<file path="config.mk">
export PLATFORM = asap7
export DESIGN_NAME = fetch_stage
export DESIGN_NICKNAME = d
export VERILOG_FILES = /design/src/rtl/fetch_pkg.sv /design/src/rtl/fetch_buffer.sv /design/src/rtl/fetch_stage.sv
export SDC_FILE = /design/constraint.sdc
export NUM_CORES = 1
export LEC_CHECK = 0
export BUFFER_PORTS_ARGS = -buffer_cell BUFx2_ASAP7_75t_R
export CORE_ASPECT_RATIO = 1.4
export CORE_UTILIZATION = 57
export CORNER = WC
export CTS_CLUSTER_DIAMETER = 40
export DETAILED_ROUTE_END_ITERATION = 8
export PLACE_DENSITY = 0.82
export SLEW_MARGIN = 20
export SYNTH_ARGS = -nofsm -noshare
export SYNTH_HDL_FRONTEND = slang
export SYNTH_HIERARCHICAL = 1
export SYNTH_MINIMUM_KEEP_SIZE = 0
export SYNTH_SLANG_ARGS = --single-unit
</file>
<file path="constraint.sdc">
# times in ps, capacitances in fF
create_clock -name clock -period 560 [get_ports clock]
set_input_delay 28 -clock clock [delete_from_list [all_inputs] [get_ports clock]]
set_output_delay 28 -clock clock [all_outputs]
set_load 2 [all_outputs]
</file>
<file path="src/rtl/fetch_pkg.sv">
// Shared types and constants for the instruction-fetch stage.
// Latency: n/a (declarations only).
// Backpressure: n/a.
package fetch_pkg;

    localparam logic [31:0] RESET_PC  = 32'h0040_0000;
    localparam logic [31:0] NOP_INSTR = 32'h0000_0013;
    localparam int          BUF_DEPTH = 2;

    typedef enum logic [1:0] {
        S_RST,
        S_ISSUE,
        S_WAIT,
        S_DRAIN
    } fetch_state_t;

    typedef struct packed {
        logic [31:0] pc;
        logic [31:0] instr;
    } fetch_entry_t;

endpackage

</file>
<file path="src/rtl/fetch_buffer.sv">
// Small FIFO of {pc, instr} fetch entries between memory response and decode.
// Latency: a push is visible at the head on the following cycle.
// Backpressure: push ignored when full without a same-cycle pop; flush beats push/pop.
module fetch_buffer
    import fetch_pkg::*;
#(
    parameter  int DEPTH = BUF_DEPTH,
    localparam int PTR_W = (DEPTH > 1) ? $clog2(DEPTH) : 1,
    localparam int CNT_W = $clog2(DEPTH + 1)
) (
    input  logic             clock,
    input  logic             reset,
    input  logic             flush,
    input  logic             push,
    input  logic [31:0]      push_pc,
    input  logic [31:0]      push_instr,
    input  logic             pop,
    output logic [31:0]      head_pc,
    output logic [31:0]      head_instr,
    output logic [CNT_W-1:0] count,
    output logic             empty,
    output logic             full
);

    fetch_entry_t     mem [DEPTH];
    logic [PTR_W-1:0] rd_ptr;
    logic [PTR_W-1:0] wr_ptr;
    logic             do_push;
    logic             do_pop;

    function automatic logic [PTR_W-1:0] ptr_inc(input logic [PTR_W-1:0] p);
        return (p == PTR_W'(DEPTH - 1)) ? '0 : p + 1'b1;
    endfunction

    assign empty   = (count == '0);
    assign full    = (count == CNT_W'(DEPTH));
    assign do_pop  = pop && !empty && !flush;
    assign do_push = push && (!full || do_pop) && !flush;

    assign head_pc    = mem[rd_ptr].pc;
    assign head_instr = mem[rd_ptr].instr;

    // Entry storage: written only on an accepted push, never reset.
    always_ff @(posedge clock) begin
        if (do_push) begin
            mem[wr_ptr] <= '{pc: push_pc, instr: push_instr};
        end
    end

    // Pointers and occupancy; reset and flush both empty the buffer.
    always_ff @(posedge clock) begin
        if (reset || flush) begin
            rd_ptr <= '0;
            wr_ptr <= '0;
            count  <= '0;
        end else begin
            if (do_push) begin
                wr_ptr <= ptr_inc(wr_ptr);
            end
            if (do_pop) begin
                rd_ptr <= ptr_inc(rd_ptr);
            end
            case ({do_push, do_pop})
                2'b10:   count <= count + 1'b1;
                2'b01:   count <= count - 1'b1;
                default: count <= count;
            endcase
        end
    end

endmodule

</file>
<file path="src/rtl/fetch_stage.sv">
// Instruction fetch: PC register, single-outstanding imem requests, buffered {pc,instr} to decode.
// Latency: request accepted at N, response at N+k, entry valid to decode at N+k+1.
// Backpressure: requests issue only while buffer entries + outstanding < BUF_DEPTH; pc frozen otherwise.
module fetch_stage
    import fetch_pkg::*;
#(
    parameter logic [31:0] RESET_PC  = fetch_pkg::RESET_PC,
    parameter int          BUF_DEPTH = fetch_pkg::BUF_DEPTH,
    parameter logic [31:0] NOP_INSTR = fetch_pkg::NOP_INSTR
) (
    input  logic        clock,
    input  logic        reset,
    input  logic [31:0] next_pc,
    input  logic        redirect,
    output logic [31:0] pc_out,
    output logic        imem_req_valid,
    input  logic        imem_req_ready,
    output logic [31:0] imem_addr,
    input  logic        imem_rsp_valid,
    input  logic [31:0] imem_rsp_data,
    output logic        id_valid,
    input  logic        id_ready,
    output logic [31:0] id_pc,
    output logic [31:0] id_instr
);

    localparam int CNT_W = $clog2(BUF_DEPTH + 1);

    fetch_state_t     state;
    logic [31:0]      req_pc_q;
    logic             outstanding;

    logic [CNT_W-1:0] buf_count;
    logic             buf_empty;
    logic             buf_full;
    logic [31:0]      head_pc;
    logic [31:0]      head_instr;

    logic [CNT_W:0]   inflight;
    logic             credit;
    logic             req_fire;
    logic             pop;
    logic             push;

    // Credit counts buffered entries plus the request still in flight, using
    // the occupancy from before this cycle's pop.
    assign inflight = {1'b0, buf_count} + {{CNT_W{1'b0}}, outstanding};
    assign credit   = inflight < (CNT_W + 1)'(BUF_DEPTH);

    assign imem_req_valid = (state == S_ISSUE) && credit;
    assign imem_addr      = {pc_out[31:2], 2'b00};
    assign req_fire       = imem_req_valid && imem_req_ready;

    assign id_valid = !buf_empty;
    assign id_pc    = id_valid ? head_pc : 32'h0;
    assign id_instr = id_valid ? head_instr : NOP_INSTR;
    assign pop      = id_valid && id_ready;

    // A response is kept only while waiting on a live request and no redirect
    // is flushing this cycle.
    assign push = (state == S_WAIT) && imem_rsp_valid && !redirect && (!buf_full || pop);

    fetch_buffer #(
        .DEPTH (BUF_DEPTH)
    ) u_buf (
        .clock      (clock),
        .reset      (reset),
        .flush      (redirect),
        .push       (push),
        .push_pc    (req_pc_q),
        .push_instr (imem_rsp_data),
        .pop        (pop),
        .head_pc    (head_pc),
        .head_instr (head_instr),
        .count      (buf_count),
        .empty      (buf_empty),
        .full       (buf_full)
    );

    // Fetch FSM with PC register, request PC capture and outstanding flag.
    always_ff @(posedge clock) begin
        if (reset) begin
            state       <= S_RST;
            pc_out      <= RESET_PC;
            req_pc_q    <= 32'h0;
            outstanding <= 1'b0;
        end else begin
            case (state)
                S_RST: begin
                    if (redirect) begin
                        pc_out <= next_pc;
                    end
                    state <= S_ISSUE;
                end
                S_ISSUE: begin
                    if (req_fire) begin
                        req_pc_q    <= pc_out;
                        outstanding <= 1'b1;
                        pc_out      <= next_pc;
                        state       <= redirect ? S_DRAIN : S_WAIT;
                    end else if (redirect) begin
                        pc_out <= next_pc;
                    end
                end
                S_WAIT: begin
                    if (redirect) begin
                        pc_out <= next_pc;
                    end
                    if (imem_rsp_valid) begin
                        outstanding <= 1'b0;
                        state       <= S_ISSUE;
                    end else if (redirect) begin
                        state <= S_DRAIN;
                    end
                end
                S_DRAIN: begin
                    if (redirect) begin
                        pc_out <= next_pc;
                    end
                    if (imem_rsp_valid) begin
                        outstanding <= 1'b0;
                        state       <= S_ISSUE;
                    end
                end
                default: begin
                    state       <= S_RST;
                    outstanding <= 1'b0;
                end
            endcase
        end
    end

endmodule

</file>
# --- After elaboration in Yosys (flattened, before gate mapping) ---
# Memory sizes are Yosys's and may differ from the RTL's. A register that Yosys moved wholly into a read port is not among the register bits.
# Cells that the tools add are included.
totals:
  regBits: 71
  input_bits: 70
  ram_bits: 128
  wordCells: 70
  n_memories: 1
memory_table:
  columns: ["memory", "depth", "width", "rd", "rd_ports_with_merged_regs", "wr", "line_no", "rtl"]
  rows:
  - ["u_buf.mem", 2, 64, 1, 1, 1, "fetch_buffer.sv:25", "fetch_entry_t mem [DEPTH];"]
classes:
  eq_ne: 10
  reduce_logical: 25
  order_cmp: 1
  add_sub_neg: 5
  mux: 21
op_table:
  columns: ["op", "n"]
  rows:
  - ["two-way mux 32 bit", 4]
  - ["one-hot mux 32 bit (2 select lines)", 1]
  - ["logical AND 1 bit", 10]
  - ["two-way mux 1 bit", 9]
  - ["equality test 2 bit, second input constant", 4]
  - ["two-way mux 2 bit", 4]
  - ["one-hot mux 2 bit (4 select lines)", 1]
  - ["AND reduction 3 bit", 2]
  - ["equality test 2 x 1 -> 1 bit, second input constant", 2]
  - ["zero test 2 bit", 2]
  - ["inequality test 2 bit, second input constant", 2]
  - ["one-hot mux 2 bit (2 select lines)", 1]
  - ["nonzero test 2 bit", 2]
  - ["adder 2 x 1 -> 3 bit", 1]
  - ["zero test 1 bit", 3]
  - ["logical OR 1 bit", 3]
  - ["< comparator 3 x 2 -> 1 bit, second input constant", 1]
  - ["inequality test 3 bit, second input constant", 1]
  - ["OR reduction 3 bit", 1]
  - ["adder 1 bit, second input constant", 2]
  - ["adder 2 x 1 -> 2 bit, second input constant", 1]
  - ["inequality test 2 x 1 -> 1 bit, second input constant", 1]
  - ["one-hot mux 1 bit (2 select lines)", 1]
  - ["AND reduction 2 bit", 1]
  - ["other kinds (2)", 2]

# --- Longest topological paths before layout ---
logic_depth:
  ltp_word: 10
  depth_mapped: 11
  mapped_depth_nobuf: 8

# --- Hierarchy ---
# Netlist, hierarchy kept.
modules_own_cells:
  columns: ["module", "n_inst", "cells_each", "seq_area_each_um2", "area_each_um2"]
  rows:
  - ["fetch_buffer", 1, 667, 38.783, 88.734]
  - ["fetch_stage", 1, 481, 19.537, 59.749]

# --- Worst setup path after synthesis ---
# Ideal clock, no wire load.
synth_timing:
  path_kind: "flip-flop to flip-flop"
  startpoint: "register u_buf.count[1]"
  endpoint: "memory u_buf/mem[1][10] (netlist bit)"
  t_arrival_ps: 506.3
  setup_time_ps: 28.3
  stages_incl_launch_ff: 10
  slack_ps: 25.4
  n_path_buf: 1
  cell_sequence: "DFFHQNx1 -> AND2x2 -> INVx1 -> AND2x2 -> OA21x2 -> INVx4 -> OR3x2 -> NOR2x2 -> BUFx2 -> OA21x2"
synth_lines:
  columns: ["element", "line_no", "rtl"]
  rows:
  - ["from (decl)", "fetch_buffer.sv:20", "output logic [CNT_W-1:0] count,"]
  - ["from (signal assigned)", "fetch_buffer.sv:64", "2'b10: count <= count + 1'b1;"]
  - ["from (signal assigned)", "fetch_buffer.sv:65", "2'b01: count <= count - 1'b1;"]
  - ["from (signal assigned)", "fetch_buffer.sv:66", "default: count <= count;"]
  - ["zero test 2 bit", "fetch_buffer.sv:35", "assign empty = (count == '0);"]
  - ["via buf_empty", "fetch_stage.sv:34", "logic buf_empty;"]
  - ["zero test 1 bit", "fetch_stage.sv:54", "assign id_valid = !buf_empty;"]
  - ["logical AND 1 bit", "fetch_stage.sv:57", "assign pop = id_valid && id_ready;"]
  - ["via pop", "fetch_stage.sv:42", "logic pop;"]
  - ["logical OR 1 bit", "fetch_stage.sv:61", "assign push = (state == S_WAIT) && imem_rsp_valid && !redirect && (!buf_full || pop);"]
  - ["logical AND 1 bit", "fetch_stage.sv:61", null]
  - ["via push", "fetch_stage.sv:43", "logic push;"]
  - ["logical AND 1 bit (2 in a row)", "fetch_buffer.sv:38", "assign do_push = push && (!full || do_pop) && !flush;"]
  - ["two-way mux 1 bit", "fetch_buffer.sv:45", "if (do_push) begin"]
  - ["two-way mux 1 bit (implied by the code)", "fetch_buffer.sv:46", "mem[wr_ptr] <= '{pc: push_pc, instr: push_instr};"]
  - ["to (decl)", "fetch_buffer.sv:25", null]
# The timed path passes the listed nets, and every way through them passes these cells.

==> run metrics <==
status=finished, final reports clean; Clk Latency, worst-skew pair=127 ps; CP Class=reg2out; worst path cell trace=BUFx6f > BUFx16f > BUFx16f > NAND2x1 > OA21x2 > AND2x2 > BUFx2; Synth area leader=DFFHQNx1; top cell type's share of synthesized area=0.393; synth warn=33; Syn Inst Count=1148; Reg area=58.3 um2; startpoint types=flip-flop; top-count cell post-synth=DFFHQNx1; clock-pin slew on the worst setup and hold paths=27 ps; die area=330 um2; Post-synth ARST share=0; Avg Cell Area, Syn=0.129 um2; DIE HEIGHT=21.1 um; IO Pins=200; slowest CP cell=DFFHQNx3; PortBufs=197; Tcrit/Tclk final=0.967; Top Family by Delay on Critical Path=buffers and inverters; clk sinks=200; Final Core Density=0.669; Vias=10358; Multi-input gate area=65.2 um2; Final nets=1473; Worst path max stage delay=111 ps; clk root buf=BUFx4; synth top area cells=DFFHQNx1, OA21x2, AO21x1; Leak=2310 nW; first-pass GRT wire length=4750 um; pin count of the biggest net entering global routing=79; GPL Wtd Cong=0.555; worst vdd rail ir drop=0.00233 V; Fill cells=1286; critical path fanouts, max=37; Worst-Margin Slew=253 ps; Max Cap Viol=0; DR vias/cell=6.66; dpl cell area=151 um2; Netlist Area Pre-Place=148 um2; Fmax=1.85 GHz; sequential fraction of the synthesis area=0.393; cell mode on critical path=BUFx16f; Setup TNS=0 ps; most frequent cells after synthesis=DFFHQNx1, INVx1, OA21x2; slew margin rel.=0.209; total congestion overflow=0; Cell Rows=70; HPWL after detailed placement=1850 um; vias in the first global route=9874; #FFs+latches synth=200; Max Transition Viols Final=0; Overall Power=0.883 mW; core area=257 um2; Crit. End Element=output port; TritonCTS clock tree=done; total CTS buffers=17; clock buffer depth=2; H-tree Lvls=4; Arrival @ worst endpoint=513 ps; Tot GR Track Use=0.109; WP buf/inv=4; CP required=532 ps; Worst Hold Slack=13.3 ps; wire length per cell=1.91 um; starting density of the core=0.577; fin area=172 um2; first-pass iteration count of the detailed router=4; Antenna Nets Post-Route=0; Synth Flop Type=DFFHQNx1; 1st-iter DRT viols=202; Unique masters post-synth=30; final setup vio count=0; Fin. Hold Viols=0; power per cell area=5130 mW/mm2; fin crit period=541 ps; Die W=15.6 um; Antenna Diode Count=0; share of cells above drive strength 1=0.543; Clock Skew=8.32 ps; RSZ-0062 raised after global routing=false; Synth-to-Final Area Change=15.8%; Worst Hold Class=in2reg; Detailed Route WL=2970 um; Setup Buffers After CTS=0; DRC Markers=0
## final cells by class
class	count	share of cell area
repair buffers	423	0.187
multi-input cells	619	0.379
tie cells	2	0.000509
flip-flops and latches	200	0.339
inverters	140	0.0364
clock inverters	7	0.00339
well taps	140	0.0237
clock buffers	25	0.0298
## tightest hold or removal path, delay by kind of cell
family | cells | cell delay (ps)
buffers and inverters | 4 | 105
AO/OA/AOI/OAI | 1 | 30
## state kept, by name, indices dropped and copies added (netlist names), named ones only
name	count
outstanding	1
u_buf/count	2
pc_out	32
u_buf/rd_ptr	1
u_buf/wr_ptr	1
u_buf/mem	128
req_pc_q	32
state	2
## repair_timing
item	4_1_cts	5_1_grt
setup endpoints to repair	25	34
hold endpoints to repair	102	1
hold buffers	200	1
resized for setup	1	5
## per-layer routing
metal | wire length, um | share of wire | vias to the layer above | track usage
M1 | - | - | 4208 | -
M2 | 1110 | 0.38 | 5523 | 0.224
M3 | 1520 | 0.51 | 519 | 0.238
M4 | 236 | 0.080 | 108 | 0.0350
M5 | 93 | 0.031 | 0 | 0.0312
M6 | 0 | 0 | 0 | 0
M7 | 0 | 0 | - | 0
## final timing paths
kind                     start                to  slack (ps)  depth (start not counted)
max                  flip-flop      id_instr[30]          19                          7
min reg2reg       req_pc_q[21]  u_buf/mem[0][53]          93                          2
max reg2reg     u_buf/count[1]  u_buf/mem[1][25]          21                          9
min          imem_rsp_data[31]  u_buf/mem[0][31]          13                          5
## through the flow
| step | worst slack (ps) | instances |
|---|---|---|
| floorplan | 25.4 | 1149 |
| global placement | 17.6 | 1319 |
| detailed placement | 3.61 | 1321 |
| CTS | 1.49 | 1553 |
| global route | 0.555 | 1556 |
| finish | 18.7 | 1556 |
## cells by family after synthesis
| family | after synthesis | synth area share |
|---|---|---|
| AO/OA/AOI/OAI | 396 | 0.304 |
| buffers and inverters | 328 | 0.168 |
| AND/OR/NAND/NOR | 221 | 0.133 |
| flip-flops | 200 | 0.393 |
| XOR/XNOR | 2 | 0.00216 |
| other | 1 | 0.000295 |
## cell usage in the layout, fill, tap and decap left out, types with 4 or more instances in the layout
cell	n
AND2x2	66
INVx1	134
BUFx10	20
AND3x1	4
BUFx6f	8
DFFHQNx1	199
BUFx2	407
NAND2x1	67
AOI21x1	68
BUFx3	6
OA211x2	65
OR2x2	6
INVx3	6
OA21x2	130
AO21x1	100
INVx2	4
AO211x2	32
OR3x1	68
## where the power goes
part,internal [mW],leakage [nW],switching (mW)
registers,0.392,571,0.0263
clock network,0.154,115,0.119
logic,0.118,1620,0.0708
Power figures use the tool's default switching activity.
